File: config.mk
export PLATFORM = asap7
export DESIGN_NAME = coord_sequencer
export DESIGN_NICKNAME = d
export VERILOG_FILES = /design/src/rtl/coord_sequencer_pkg.sv /design/src/rtl/coord_sequencer_cfg_fifo.sv /design/src/rtl/coord_sequencer.sv
export SDC_FILE = /design/constraint.sdc
export NUM_CORES = 1
export LEC_CHECK = 0
export BUFFER_PORTS_ARGS = -buffer_cell BUFx3_ASAP7_75t_R
export CORE_MARGIN = 1
export CORE_UTILIZATION = 60
export CORNER = BC
export CTS_BUF_LIST = BUFx8_ASAP7_75t_R BUFx16f_ASAP7_75t_R
export CTS_CLUSTER_SIZE = 8
export DETAILED_ROUTE_END_ITERATION = 7
export PLACE_DENSITY_LB_ADDON = 0.25
export SYNTH_ARGS = -nofsm -noshare
export SYNTH_HDL_FRONTEND = slang
export SYNTH_SLANG_ARGS = --single-unit
File: constraint.sdc
# times in ps, capacitances in fF
create_clock -name clk -period 430 [get_ports clk]
set_input_delay 43 -clock clk [delete_from_list [all_inputs] [get_ports clk]]
set_output_delay 43 -clock clk [all_outputs]
set_load 5 [all_outputs]
File: src/rtl/coord_sequencer_pkg.sv
// Shared definitions for the Mandelbrot coordinate sequencer: control codes,
// sequencer state encoding and config word field layout.
package coord_defs;

  // Control codes understood by the coordinate block
  localparam logic [2:0] CTRL_SPIN          = 3'b000;
  localparam logic [2:0] CTRL_SET_LEFT      = 3'b001;
  localparam logic [2:0] CTRL_SET_TOP       = 3'b010;
  localparam logic [2:0] CTRL_NONE          = 3'b011;
  localparam logic [2:0] CTRL_SET_INC_COL_X = 3'b100;
  localparam logic [2:0] CTRL_SET_INC_COL_Y = 3'b101;
  localparam logic [2:0] CTRL_SET_INC_ROW_X = 3'b110;
  localparam logic [2:0] CTRL_SET_INC_ROW_Y = 3'b111;

  // Sequencer states
  typedef enum logic [1:0] {
    ST_CFG   = 2'b00,
    ST_START = 2'b01,
    ST_RUN   = 2'b10
  } seq_state_e;

  // Config word layout: [15:13] ctrl code, [12:0] value
  localparam int CFG_W         = 16;
  localparam int CFG_CTRL_MSB  = 15;
  localparam int CFG_CTRL_LSB  = 13;
  localparam int CFG_VALUE_MSB = 12;
  localparam int CFG_VALUE_LSB = 0;

  function automatic logic [2:0] cfg_ctrl(input logic [CFG_W-1:0] word);
    return word[CFG_CTRL_MSB:CFG_CTRL_LSB];
  endfunction

  function automatic logic [12:0] cfg_value(input logic [CFG_W-1:0] word);
    return word[CFG_VALUE_MSB:CFG_VALUE_LSB];
  endfunction

endpackage

File: src/rtl/coord_sequencer_cfg_fifo.sv
// Small synchronous FIFO buffering host config words until the sequencer is
// between frames. Push and pop may occur in the same cycle.
module cfg_fifo #(
  parameter int DEPTH = 4,
  parameter int W     = 16
) (
  input  logic         clk,
  input  logic         rst_n,
  input  logic         push,
  input  logic         pop,
  input  logic [W-1:0] din,
  output logic [W-1:0] head,
  output logic         full,
  output logic         empty
);

  localparam int AW = $clog2(DEPTH);
  localparam int NW = AW + 1;

  logic [W-1:0]  mem_r [DEPTH];
  logic [AW-1:0] wr_ptr_r;
  logic [AW-1:0] rd_ptr_r;
  logic [NW-1:0] count_r;
  logic          do_push_s;
  logic          do_pop_s;

  assign full      = (count_r == NW'(DEPTH));
  assign empty     = (count_r == NW'(0));
  assign head      = mem_r[rd_ptr_r];
  assign do_push_s = push && !full;
  assign do_pop_s  = pop && !empty;

  // Storage array: written on an accepted push, contents irrelevant when empty
  always_ff @(posedge clk) begin
    if (do_push_s) begin
      mem_r[wr_ptr_r] <= din;
    end
  end

  // Pointer and occupancy bookkeeping
  always_ff @(posedge clk or negedge rst_n) begin
    if (!rst_n) begin
      wr_ptr_r <= '0;
      rd_ptr_r <= '0;
      count_r  <= '0;
    end else begin
      if (do_push_s) begin
        wr_ptr_r <= wr_ptr_r + AW'(1);
      end
      if (do_pop_s) begin
        rd_ptr_r <= rd_ptr_r + AW'(1);
      end
      case ({do_push_s, do_pop_s})
        2'b10:   count_r <= count_r + NW'(1);
        2'b01:   count_r <= count_r - NW'(1);
        default: count_r <= count_r;
      endcase
    end
  end

endmodule

File: src/rtl/coord_sequencer.sv
// Frame sequencer for the Mandelbrot coordinate generator: walks the pixel
// raster, strobes the iterator, and replays buffered config writes only
// between frames so each frame uses one consistent parameter set.
module coord_sequencer
  import coord_defs::*;
#(
  parameter int COLS  = 320,
  parameter int ROWS  = 240,
  parameter int DEPTH = 4
) (
  input  logic                    clk,
  input  logic                    rst_n,
  input  logic                    run,
  input  logic                    pixel_advance,
  input  logic                    cfg_valid,
  input  logic [15:0]             cfg_data,
  output logic                    cfg_ready,
  output logic [2:0]              ctrl,
  output logic [12:0]             value,
  output logic                    next_row,
  output logic                    next_frame,
  output logic                    coord_load,
  output logic                    frame_done,
  output logic [$clog2(COLS)-1:0] col,
  output logic [$clog2(ROWS)-1:0] row,
  output logic                    busy
);

  localparam int CW = $clog2(COLS);
  localparam int RW = $clog2(ROWS);

  seq_state_e    state_r;
  logic [CW-1:0] col_r;
  logic [RW-1:0] row_r;

  logic          fifo_push_s;
  logic          fifo_pop_s;
  logic [15:0]   fifo_head_s;
  logic          fifo_full_s;
  logic          fifo_empty_s;
  logic          last_col_s;
  logic          last_row_s;

  assign fifo_push_s = cfg_valid && !fifo_full_s;
  assign fifo_pop_s  = (state_r == ST_CFG) && !fifo_empty_s;
  assign cfg_ready   = !fifo_full_s;
  assign last_col_s  = (col_r == CW'(COLS - 1));
  assign last_row_s  = (row_r == RW'(ROWS - 1));
  assign col         = col_r;
  assign row         = row_r;

  cfg_fifo #(
    .DEPTH (DEPTH),
    .W     (CFG_W)
  ) u_cfg_fifo (
    .clk   (clk),
    .rst_n (rst_n),
    .push  (fifo_push_s),
    .pop   (fifo_pop_s),
    .din   (cfg_data),
    .head  (fifo_head_s),
    .full  (fifo_full_s),
    .empty (fifo_empty_s)
  );

  // Sequencer FSM and raster counters; the same-cycle push keeps us in CFG so
  // a late config word is still replayed ahead of the frame
  always_ff @(posedge clk or negedge rst_n) begin
    if (!rst_n) begin
      state_r <= ST_CFG;
      col_r   <= '0;
      row_r   <= '0;
    end else begin
      case (state_r)
        ST_CFG: begin
          if (fifo_empty_s && !fifo_push_s && run) begin
            state_r <= ST_START;
          end else begin
            state_r <= ST_CFG;
          end
        end
        ST_START: begin
          col_r   <= '0;
          row_r   <= '0;
          state_r <= ST_RUN;
        end
        ST_RUN: begin
          if (pixel_advance) begin
            if (!last_col_s) begin
              col_r <= col_r + CW'(1);
            end else if (!last_row_s) begin
              col_r <= '0;
              row_r <= row_r + RW'(1);
            end else begin
              col_r   <= '0;
              row_r   <= '0;
              state_r <= ST_CFG;
            end
          end else begin
            state_r <= ST_RUN;
          end
        end
        default: begin
          state_r <= ST_CFG;
          col_r   <= '0;
          row_r   <= '0;
        end
      endcase
    end
  end

  // Output decode from state, FIFO head and the current advance request
  always_comb begin
    ctrl       = CTRL_NONE;
    value      = 13'd0;
    next_row   = 1'b0;
    next_frame = 1'b0;
    coord_load = 1'b0;
    frame_done = 1'b0;
    busy       = 1'b0;
    case (state_r)
      ST_CFG: begin
        if (!fifo_empty_s && (cfg_ctrl(fifo_head_s) != CTRL_NONE)) begin
          ctrl  = cfg_ctrl(fifo_head_s);
          value = cfg_value(fifo_head_s);
        end else begin
          ctrl  = CTRL_NONE;
          value = 13'd0;
        end
      end
      ST_START: begin
        next_frame = 1'b1;
        coord_load = 1'b1;
      end
      ST_RUN: begin
        busy = 1'b1;
        if (pixel_advance) begin
          if (last_col_s && last_row_s) begin
            frame_done = 1'b1;
          end else begin
            coord_load = 1'b1;
            next_row   = last_col_s;
          end
        end else begin
          coord_load = 1'b0;
        end
      end
      default: begin
        busy = 1'b0;
      end
    endcase
  end

endmodule

**Word-level counts from Yosys, hierarchy flattened**

Memory sizes are Yosys's and may differ from the RTL's.
Index checks and enable logic that the tools add are counted.

- Multipliers: 0
- $lt $le $gt $ge: 0
- Multiplexer cells: 30
- Divide/modulo/power cells: 0
- Bitwise operators: 1
- Eq/ne operators: 12
- Reductions and logical operators: 17
- Shift operators: 0
- $add $sub $neg: 6

Operator list:

| kind | count |
|---|---|
| 13-bit 2-to-1 mux | 2 |
| 8-bit 2-to-1 mux | 3 |
| 9-bit 2-to-1 mux | 2 |
| 9-bit case mux with 2 select lines | 1 |
| 8-bit case mux with 2 select lines | 1 |
| 1-bit 2-to-1 mux | 13 |
| 9-bit by 1-bit adder with 9-bit output, second input constant | 1 |
| 9-bit equality test, second input constant | 1 |
| 8-bit by 1-bit adder with 8-bit output, second input constant | 1 |
| 8-bit equality test, second input constant | 1 |
| 1-bit logical AND | 8 |
| 2-bit 2-to-1 mux | 3 |
| 3-bit 2-to-1 mux | 2 |
| 3-bit != test, second input constant | 2 |
| 2-bit case mux with 3 select lines | 1 |
| 3-bit case mux with 2 select lines | 1 |
| 2-bit by 1-bit adder with 2-bit output, second input constant | 2 |
| 2-bit by 1-bit equality test with 1-bit output, second input constant | 2 |
| 2-bit equality test, second input constant | 2 |
| 2-bit != test, second input constant | 2 |
| 2-bit AND reduction | 2 |
| 3-bit by 1-bit adder with 3-bit output, second input constant | 1 |
| 3-bit equality test, second input constant | 1 |
| 1-bit zero test | 3 |
| 8 further kinds | 8 |

- Memories: 1
- Flip-flop bits (word level): 26
- Output and inout bits: 39
- RAM bits: 64
- Input port bits: 21
- Memory bits (read-only): 0
- Word-level logic and storage cells: 73
- Latch bits: 0

Memories:

| memory | words | bits a word | rd ports | clocked after memory_dff | write ports | RTL line | text |
|---|---|---|---|---|---|---|---|
| u_cfg_fifo.mem_r | 4 | 16 | 1 | 0 | 1 | coord_sequencer_cfg_fifo.sv:20 | `logic [W-1:0] mem_r [DEPTH];` |

**Logic depth before layout (Yosys ltp)**

Gate-level depths: netlist (run 1).

- Depth after elaboration: 8
- Gate-level depth with buffers: 7
- Mapped depth without buffers: 5

**Cells and area by module**

From an unflattened synthesis (run 1), not the netlist that was laid out.

- Cells, all modules: 522
- Area, all modules: 66.529 um2

Modules (own cells, without submodules):

| module | area each (um2) | seq. area each (um2) | cells an instance | times used |
|---|---|---|---|---|
| cfg_fifo | 48.333 | 21.316 | 378 | 1 |
| coord_sequencer | 18.196 | 7.203 | 144 | 1 |

**Worst setup path after synthesis (run 1)**

OpenSTA, ideal clock, no wires.

- Path kind: reg2out
- Start: reg u_cfg_fifo.rd_ptr_r[0]
- End: out value[10]
- Buffers on the path: 2
- Stages on the path, launching flop included: 8
- Arrival: 188.2 ps
- Slack: 198.8 ps
- Required time: 387.0 ps
- Path through: DFFASRHQNx1 -> BUFx2 -> NAND2x1 -> OA211x2 -> NOR2x1 -> OA31x2 -> BUFx2 -> OA21x2

- Longest elaborated chain between the ends: 5

Ends and longest elaborated chain:

| item | RTL line | text |
|---|---|---|
| start: declaration | coord_sequencer_cfg_fifo.sv:22 | `logic [AW-1:0] rd_ptr_r;` |
| start signal: assignment | coord_sequencer_cfg_fifo.sv:51 | `rd_ptr_r <= rd_ptr_r + AW'(1);` |
| memory read 4 x 16 bit * | -- |  |
| 3-bit by 2-bit != test with 1-bit output | coord_sequencer.sv:123 | `if (!fifo_empty_s && (cfg_ctrl(fifo_head_s) != CTRL_NONE)) begin` |
| 1-bit logical AND | coord_sequencer.sv:123 |  |
| 13-bit 2-to-1 mux * | coord_sequencer.sv:123 |  |
| 13-bit 2-to-1 mux * | coord_sequencer.sv:121 | `case (state_r)` |
| end: declaration | coord_sequencer.sv:19 | `output logic [12:0] value,` |

Mark *: on every way between the ends. The rest lies on a longest branch, timed or not.

**Worst setup path in the final report (run 1)**

- Start: reg u_cfg_fifo.rd_ptr_r[1]
- End: out value[0]

The elaborated chain is that of the path after synthesis.

==> results by group, run 1 <==
Critical path
  – Crit start category: flop
  – Worst r2r dst: u_cfg_fifo.mem_r[2][9]
  – Worst r2r src: u_cfg_fifo.count_r[1]
  – CP Max Fanout: 17
  – Critical path required time: 387 ps
  – Setup CP Type: reg -> out
  – Worst r2r path cells: 5
  – Worst Path Arrival: 310 ps
  – Crit end category: output port
  – Reg-to-reg slack, setup: 172 ps

Power and ir drop
  – Pwr dens: 25800 mW/mm^2
  – Pwr Total: 1.87 mW
  – Peak VDD IR: 10.3 mV
  – Leakage: 41.4 nW

Clock tree
  – Clock-pin transition on the worst setup and hold timing paths: 13 ps
  – CTS Buf Count: 9
  – Clk buf depth: 2
  – Max H-tree Level: 3
  – Cts repair resizes: 0
  – Setup bufs post-CTS: 0
  – Root Buffer: BUFx8
  – Clock Latency Late Sink: 41 ps
  – CTS tree: done
  – Cts hold-fix bufs: 0
  – CTS sink cnt: 90

STA
  – RSZ-0062 raised after global routing: no
  – Worst clock skew: 2.43 ps
  – F_max: 2830 MHz
  – Tmin final: 353 ps
  – Fin Setup TNS: 0 ps
  – Final Hold Violating Endpoints: 0
  – Hold_ws: 4.66 ps
  – Least-Margin Pin Slew: 214 ps
  – Max-slew violation count: 0
  – Slew margin rel.: 33.2%
  – # setup viols final: 0
  – Fin crit share: 82.2%

Yosys
  – Area share of the largest cell type after synthesis: 29.5%
  – Post-synthesis sequential area ratio: 45.1%
  – Cells after synthesis: 487
  – Synth area leaders: DFFHQNx1, DFFASRHQNx1, AO21x1
  – Post-synthesis cell type count: 27
  – Synth warnings: 1
  – Area leader, netlist: DFFHQNx1
  – Mean Syn Cell Area: 0.130 sq um
  – Synthesized area: 63.2 sq um
  – Register bit total from synthesis: 90

Placed design
  – Post-DP Area: 69.8 sq um
  – Dpl cells: 621
  – Post-DP HPWL: 714 microns
  – PortBufs: 59
  – Routability cong.: 0.547

Drt
  – First DRT Iteration DRCs: 85
  – Routed M2 length: 415 microns
  – Initial DRT Pass Iterations: 3
  – M3 WL post-DR: 496 microns
  – Via count: 4200
  – M4 wire len: 91 microns
  – Routed wire length: 1.05 mm
  – DR vias/cell: 6.59
  – DRC: 0
  – Top layer in use: M5
  – Wire per inst: 1.64 microns
  – DRT antenna net count: 0

Floorplanning
  – I/O Pins: 60
  – Die ar.: 150 sq um
  – Die H: 12.3 microns
  – Die Wd: 12.3 microns
  – Core area: 102 sq um
  – Starting Density: 62.0%
  – Std-Cell Rows: 37

Global routing
  – GR Overflow Total: 0
  – Number of global-route vias before repair: 3861
  – First-pass GRT wire length: 1.73 mm
  – GRT Total Usage: 8.76%
  – Largest net degree at the start of global routing: 37

Final layout
  – Finished Layout Cells: 637
  – Area delta synth->final: 14.6%
  – Diode count: 0
  – Share of layout cells above drive strength 1: 27.4%
  – Fin area: 72.4 sq um
  – Fillers: 524
  – Final Net Count: 579

Min path
  – Worst min path class: in -> async

Run
  – Max_cap viols: 0

Outcome
  – Status: complete, no violations
[critical path: stages, from the launching register on]
cell and delay (ps):
DFFASRHQNx1 74, INVx1 50, OA211x2 49, NOR2x1 12, OA31x2 40, OA21x2 21
BUFx3 16
[where the power goes]
group	internal [mW]	switching [mW]	total [mW]
clock network	0.150	0.112	0.262
logic	0.468	0.452	0.920
registers	0.551	0.136	0.686
[metrics by stage]
| stage | util, % | worst slack [ps] |
|---|---|---|
| floorplan | - | 199 |
| global placement | 68.5 | 122 |
| detailed placement | 68.5 | 120 |
| global route | 71.1 | 62.0 |
| finish | 71.1 | 76.5 |
| CTS | 71.1 | 75.7 |
[how the worst max path moves through the flow]
stage | startpoint | endpoint | cells past startpoint
2_1_floorplan | u_cfg_fifo.rd_ptr_r[0] | value[10] | 7
3_3_place_gp | u_cfg_fifo.rd_ptr_r[1] | value[0] | 6
3_5_place_dp | u_cfg_fifo.rd_ptr_r[1] | value[0] | 6
4_1_cts | u_cfg_fifo.rd_ptr_r[1] | value[0] | 6
5_1_grt | u_cfg_fifo.rd_ptr_r[1] | value[5] | 6
6_report | u_cfg_fifo.rd_ptr_r[1] | value[0] | 6
[sequential cells by signal (all words and copies together) (netlist names)]
signal and count:
col 9, state_r 2, row 8, u_cfg_fifo.mem_r 64, u_cfg_fifo.wr_ptr_r 2, u_cfg_fifo.count_r 3
u_cfg_fifo.rd_ptr_r 2
[synth_stat cells (all sizes together)]
cell type	instances
OR4	5
NAND2	40
OA31	2
OR3	18
DFFASRHQN	26
AND4	1
NOR2	71
TIEHI	1
BUF	26
INV	60
OA21	16
OA211	34
AO21	71
OR2	4
AND2	11
XNOR2	11
AND3	12
DFFHQN	64
AOI21	3
OR5	4
OAI21	7
[per-layer routing]
layer | vias up | global-route usage [%]
M7 | - | 0
M6 | 0 | 0
M5 | 0 | 3.04
M4 | 47 | 2.97
M3 | 214 | 16.7
M2 | 2226 | 20.4
M1 | 1713 | -
[area by class of cell]
cell class	instances	area, sq um	area share (%)
tie cells	26	1.14	1.57
flip-flops and latches	90	28.5	39.4
clock buffers	12	2.39	3.30
clock inverters	4	0.248	0.342
inverters	60	2.62	3.62
well taps	74	2.16	2.98
repair buffers	61	5.34	7.37
multi-input cells	310	30.0	41.5
[cells in the final DEF (no fill, tap or decap), types with 26 or more instances in the layout]
master	count
AO21x1	71
BUFx3	61
DFFASRHQNx1	26
DFFHQNx1	64
INVx1	62
NAND2x1	40
NOR2x1	71
OA211x2	34
TIEHIx1	26
[cells by family after synthesis]
logic type      count (synthesis)  share of synthesized area (%)
compound gates                133                           21.2
xor+xnor                       11                           2.84
buf+inv                        86                           7.29
flops                          90                           45.1
other cells                     1                         0.0692
simple gates                  166                           23.5
Note: power is estimated with default switching activity, not from simulation.
==> run 2, diff against run 1 <==
Settings changed: CORE_UTILIZATION 60 to 53.
Clock period 430 ps to 320 ps, I/O delays scaled along.
==> run 2 against run 1 <==
Final area increased by 0.87%. Non-clock buffer count grew 5. Die area rose by 11%. First-iteration DRC count fell by 14%. Register-to-register slack worse by 90 ps. Sequential power grew 33%.
==> results by group, run 2 (same netlist as run 1, synthesis figures left out) <==
Outcome
  – Status: complete, no violations

Global routing
  – Number of global-route vias before repair: 3977 (+3.0%)
  – M4 Use GR: 3.03% (+0.063 points)
  – GR Util M3: 16.0% (-0.73 points)
  – Busiest grt layer: M2
  – GRT Total Usage: 8.18% (-0.58 points)
  – GR Overflow Total: 0 (unchanged)
  – Largest net degree at the start of global routing: 53 (+43%)
  – First-pass GRT wire length: 1.78 mm (+2.5%)
  – GR Util M2: 18.1% (-2.3 points)

Drt
  – DR vias/cell: 6.64 (+0.67%)
  – DRT antenna net count: 0 (unchanged)
  – Routed wire length: 1.07 mm (+2.7%)
  – Wire per inst: 1.66 microns (+0.94%)
  – First DRT Iteration DRCs: 73 (-14%)
  – DRC: 0 (unchanged)
  – Via count: 4301 (+2.4%)
  – Initial DRT Pass Iterations: 3 (unchanged)

Floorplanning
  – Die ar.: 167 sq um (+11%)
  – Die H: 12.9 microns (+5.4%)
  – Die Wd: 12.9 microns (+5.4%)
  – Starting Density: 53.9% (-8.1 points)
  – Core area: 117 sq um (+15%)
  – Std-Cell Rows: 40 (+8.1%)
  – I/O Pins: 60 (unchanged)

Clock tree
  – Setup bufs post-CTS: 0 (unchanged)
  – Max H-tree Level: 3 (unchanged)
  – Clock Latency Late Sink: 41 ps (about the same)
  – CTS sink cnt: 90 (unchanged)
  – CTS Buf Count: 9 (unchanged)
  – Root Buffer: BUFx8
  – CTS tree: done
  – Clock-pin transition on the worst setup and hold timing paths: 14 ps (about the same)
  – Clk buf depth: 2 (unchanged)

STA
  – Tmin final: 301 ps
  – F_max: 3320 MHz
  – Final Hold Violating Endpoints: 0 (unchanged)
  – # setup viols final: 0 (unchanged)
  – Max-slew violation count: 0 (unchanged)
  – Least-Margin Pin Slew: 113 ps (-101 ps)
  – RSZ-0062 raised after global routing: no
  – Slew margin rel.: 64.7% (+31 points)
  – Fin Setup TNS: 0 ps (unchanged)
  – Worst clock skew: 2.05 ps (-0.383 ps)
  – Fin crit share: 94.0%

Power and ir drop
  – Sw Ratio: 37.4% (-0.040 points)
  – Pwr Total: 2.51 mW (+34%)
  – Leakage: 41.9 nW (+1.1%)
  – Sw Pwr: 0.940 mW (+34%)
  – Clk pwr share: 14.0% (about the same)
  – Peak VDD IR: 14.7 mV (+43%)
  – Reg power frac: 36.4% (-0.3 points)
  – Internal power: 1.57 mW (+35%)
  – Combinational share of power: 49.5% (+0.3 points)
  – Pwr dens: 34400 mW/mm^2 (+33%)

Final layout
  – Share of layout cells above drive strength 1: 28.0% (+0.64 points)
  – Largest register FFs: 64 (unchanged)
  – Diode count: 0 (unchanged)
  – Area delta synth->final: 15.6%
  – Final Core Density: 62.3% (-8.7 points)
  – Commonest cells after routing, fill and taps aside: NOR2x1, AO21x1, DFFHQNx1, BUFx3, INVx1
  – Final Net Count: 584 (+0.86%)
  – Most flop-heavy register: u_cfg_fifo.mem_r

Critical path
  – Worst r2r path cells: 5 (unchanged)
  – CP max stage cell: DFFASRHQNx1
  – Crit path top cell by count: BUFx3
  – Crit end category: output port
  – Worst Setup SP: u_cfg_fifo.rd_ptr_r[0]
  – Worst r2r src: col[0]
  – Critical-path cell list: BUFx3, OA211x2, OA21x2, BUFx3
  – Reg-to-reg slack, setup: 81 ps (-90 ps)
  – Worst r2r dst: row[6]
  – Worst Path Arrival: 269 ps (-42 ps)
  – CP max stage delay: 79 ps (+4 ps)
  – Setup CP Type: reg -> out
  – CP Max Fanout: 52 (+35)
  – WP buf/inv: 2 (unchanged)
  – Largest delay share family, worst path: flip-flops
  – Crit path to: value[6]
  – Crit start category: flop
  – CP Depth: 4 (-2)
  – Critical path required time: 288 ps (-99 ps)

Run
  – Max_cap viols: 0 (unchanged)

Placed design
  – Routability cong.: 0.530 (-3.1%)
  – PortBufs: 59 (unchanged)
  – Post-DP HPWL: 739 microns (+3.5%)

Min path
  – Worst min path class: in -> reg
-- run 2: cell count changes in the layout (fill, tap and decap cells not counted) --
cell / change
BUFx6f: +1
INVx2: -1
INVx5: -1
INVx3: +2
BUFx2: +2
BUFx3: +2
-- run 2: cell type report --
class	count	area [sq um]
Clock buffer	12	2.39
Fill cell	617	44.1
Multi-Input combinational cell	310	30.0
Inverter	60	2.62
Tap cell	80	2.33
Clock inverter	4	0.233
Tie cell	26	1.14
Timing Repair Buffer	66	5.80
Sequential cell	90	28.5
-- run 2: metrics by stage --
stage / cell area [sq um] / std cells / setup slack [ps] / hold slack, ps
2_1_floorplan: 64.3 / 512 / 99.8 / 15.1
3_3_place_gp: 70.3 / 630 / 70.2 / 38.2
3_5_place_dp: 70.3 / 630 / 67.7 / 38.9
4_1_cts: 73.1 / 648 / 21.1 / 3.44
5_1_grt: 73.1 / 648 / 11.3 / 2.44
6_report: 73.1 / 648 / 19.1 / 4.06
-- run 2: repair_timing --
action | CTS | global route
hold buffers | 2 | 0
gates resized for setup | 0 | 0
endpoints found under the hold margin | 27 | 0
-- run 2: worst min-delay path by stage --
stage / start / endpoint / slack (ps) / cells past startpoint
6_report: cfg_data[10] / u_cfg_fifo.mem_r[0][10] / 4 / 2
5_1_grt: cfg_data[10] / u_cfg_fifo.mem_r[0][10] / 2 / 2
4_1_cts: cfg_data[10] / u_cfg_fifo.mem_r[3][10] / 3 / 2
3_5_place_dp: rst_n / u_cfg_fifo.count_r[1] / 39 / 1
3_3_place_gp: rst_n / u_cfg_fifo.count_r[2] / 38 / 1
2_1_floorplan: rst_n / col[0] / 15 / 0
-- run 2: power groups by stage --
stage	combinational [mW]	clock (mW)	sequential (mW)
2_1_floorplan	1.05	0	0.906
5_1_grt	1.30	0.367	0.929
3_5_place_dp	1.25	0	0.929
3_3_place_gp	1.24	0	0.926
4_1_cts	1.25	0.356	0.917
6_report	1.24	0.353	0.915
-- run 2: metal layers --
metal	wire length, microns	up-vias
M1	-	1724
M2	418	2312
M3	511	215
M4	97	50
M5	46	0
M6	0	0
M7	0	-
==> run 3, diff against run 2 <==
Settings changed: BUFFER_PORTS_ARGS -buffer_cell BUFx3_ASAP7_75t_R to unset, CORE_UTILIZATION 53 to 57, DONT_BUFFER_PORTS set to 1.
==> run 3 against run 2 <==
Sequential share of layout area grew 2.5 points. Hold slack lost 3.2 ps. Core utilization grew 1.6 points. Register-to-register slack is essentially flat. Highest routed layer unchanged. Die area shrank 5.9%. Clock power shrank 10%. Via count shrank 5.5%. Critical path depth grew 2. Sequential power is essentially flat. Largest power group unchanged. Wire length shrank 4.4%. Critical path type unchanged. Worst setup slack gained 1.2 ps.
==> results by group, run 3 (same netlist as run 1, synthesis figures left out) <==
Outcome
  – Status: complete, no violations

Final layout
  – Register Area: 28.5 sq um (unchanged)
  – Largest register FFs: 64 (unchanged)
  – Diode count: 0 (unchanged)
  – Fillers: 564 (-8.6%)
  – Area delta synth->final: 8.65%
  – Final Net Count: 542 (-7.2%)
  – Most flop-heavy register: u_cfg_fifo.mem_r
  – Share of layout cells above drive strength 1: 22.1% (-5.9 points)
  – Commonest cells after routing, fill and taps aside: NOR2x1, AO21x1, DFFHQNx1, INVx1, NAND2x1
  – Fin area: 68.7 sq um (-6.0%)
  – Area of the multi-input gates: 30.0 sq um (unchanged)

Critical path
  – Worst r2r path cells: 5 (unchanged)
  – Worst r2r dst: row[6]
  – Crit start category: flop
  – Crit end category: output port
  – Worst r2r src: col[0]
  – Setup CP Type: reg -> out
  – Worst Path Arrival: 268 ps (about the same)
  – CP Max Fanout: 17 (-67%)
  – Critical path required time: 288 ps (about the same)
  – Reg-to-reg slack, setup: 82 ps (about the same)

Power and ir drop
  – Pwr Total: 2.34 mW (-6.8%)
  – Sw Ratio: 38.7% (+1.3 points)
  – Pwr dens: 34100 mW/mm^2 (-0.81%)
  – Peak VDD IR: 13.5 mV (-7.7%)
  – Leakage: 37.7 nW (-10%)
  – Clk pwr share: 13.5% (-0.5 points)
  – Combinational share of power: 47.5% (-2.0 points)
  – Internal power: 1.44 mW (-8.7%)
  – Reg power frac: 39.0% (+2.6 points)
  – Sw Pwr: 0.906 mW (-3.6%)

Placed design
  – PortBufs: 0 (-100%)
  – Post-DP Area: 65.0 sq um (-7.5%)
  – Post-DP HPWL: 704 microns (-4.8%)
  – Routability cong.: 0.576 (+8.8%)

STA
  – Final Hold Violating Endpoints: 0 (unchanged)
  – RSZ-0062 raised after global routing: no
  – Fin crit share: 93.7% (-0.38 points)
  – Least-Margin Pin Slew: 121 ps (+7.63 ps)
  – Slew margin rel.: 62.3% (-2.4 points)
  – Max-slew violation count: 0 (unchanged)
  – # setup viols final: 0 (unchanged)
  – Fin Setup TNS: 0 ps (unchanged)
  – Tmin final: 300 ps (-1.20 ps)
  – Worst clock skew: 2.53 ps (+0.484 ps)
  – F_max: 3340 MHz (+0.40%)

Global routing
  – GRT Total Usage: 8.46% (+0.28 points)
  – First-pass GRT wire length: 1.70 mm (-4.0%)
  – GR Overflow Total: 0 (unchanged)
  – Number of global-route vias before repair: 3686 (-7.3%)
  – Largest net degree at the start of global routing: 53 (unchanged)

Drt
  – Wire per inst: 1.71 microns (+3.3%)
  – Initial DRT Pass Iterations: 3 (unchanged)
  – Routed wire length: 1.03 mm (-4.4%)
  – DRT antenna net count: 0 (unchanged)
  – Via count: 4065 (-5.5%)
  – DR vias/cell: 6.78 (+2.1%)
  – First DRT Iteration DRCs: 108 (+48%)
  – DRC: 0 (unchanged)

Floorplanning
  – Die Wd: 12.5 microns (-3.0%)
  – Die ar.: 157 sq um (-5.9%)
  – Std-Cell Rows: 38 (-5.0%)
  – Die H: 12.5 microns (-3.0%)
  – Core area: 107 sq um (-8.3%)
  – Starting Density: 58.8% (+4.9 points)
  – I/O Pins: 60 (unchanged)

Run
  – Max_cap viols: 0 (unchanged)

Clock tree
  – Cts repair resizes: 0 (unchanged)
  – CTS tree: done
  – Cts hold-fix bufs: 19 (+17)
  – Root Buffer: BUFx8
  – Setup bufs post-CTS: 0 (unchanged)
  – Clock Latency Late Sink: 41 ps (about the same)
  – CTS Buf Count: 9 (unchanged)
  – Clk buf depth: 2 (unchanged)
  – CTS sink cnt: 90 (unchanged)
  – Max H-tree Level: 3 (unchanged)
  – Clock-pin transition on the worst setup and hold timing paths: 12 ps (-2 ps)

Min path
  – Worst min path class: in -> async
[run 3: cell types whose count changed in the layout (fill, tap and decap cells not counted), sizes merged]
cell  previous run  this run
BUF             78        35
INV             64        63
[run 3: per-stage QoR]
stage | util [%] | hold WS [ps] | std cells | worst slack (ps)
2_1_floorplan | - | 15.1 | 512 | 99.8
3_3_place_gp | 60.5 | 15.8 | 567 | 64.9
3_5_place_dp | 60.5 | 15.7 | 567 | 61.4
4_1_cts | 63.9 | 2.64 | 600 | 16.6
5_1_grt | 63.9 | 3.12 | 600 | 5.60
6_report | 63.9 | 0.895 | 600 | 20.3
[run 3: area by class of cell]
| cell class | count | area share [%] |
|---|---|---|
| clock buffer | 11 | 3.01 |
| inverter | 60 | 3.82 |
| sequential | 90 | 41.5 |
| tie | 26 | 1.66 |
| tap | 76 | 3.23 |
| timing repair buffer | 24 | 2.74 |
| clock inverter | 3 | 0.276 |
| multi-input combinational | 310 | 43.7 |
[run 3: routing by layer]
layer / GRT usage [%] / share of wire, % / wire length, microns / vias up
M1: - / - / - / 1637
M2: 19.7 / 40 / 409 / 2168
M3: 15.9 / 46 / 468 / 215
M4: 3.36 / 10 / 105 / 45
M5: 2.77 / 4.2 / 43 / 0
M6: 0 / 0 / 0 / 0
M7: 0 / 0 / 0 / -
[run 3: worst max-delay path by stage]
| stage | start | to | slack (ps) |
|---|---|---|---|
| 2_1_floorplan | u_cfg_fifo.rd_ptr_r[0] | value[10] | 100 |
| 5_1_grt | u_cfg_fifo.rd_ptr_r[1] | value[6] | 6 |
| 3_5_place_dp | u_cfg_fifo.rd_ptr_r[1] | value[0] | 61 |
| 6_report | u_cfg_fifo.rd_ptr_r[1] | value[6] | 20 |
| 4_1_cts | u_cfg_fifo.rd_ptr_r[1] | value[0] | 17 |
| 3_3_place_gp | u_cfg_fifo.rd_ptr_r[1] | value[5] | 65 |
[run 3: critical path, stage by stage (launching register included)]
cell	delay, ps
DFFASRHQNx1	39
BUFx3	23
INVx1	35
OA211x2	45
NOR2x1	12
OA31x2	39
OA21x2	28
[run 3: power by group through the flow]
stage                     sequential (mW)  combinational [mW]  clock, mW
final                               0.914                1.11      0.316
after detailed placement            0.927                1.10          0
after global placement              0.924                1.09          0
after global routing                0.928                1.17      0.331
after CTS                           0.915                1.12      0.319
after floorplan                     0.906                1.05          0
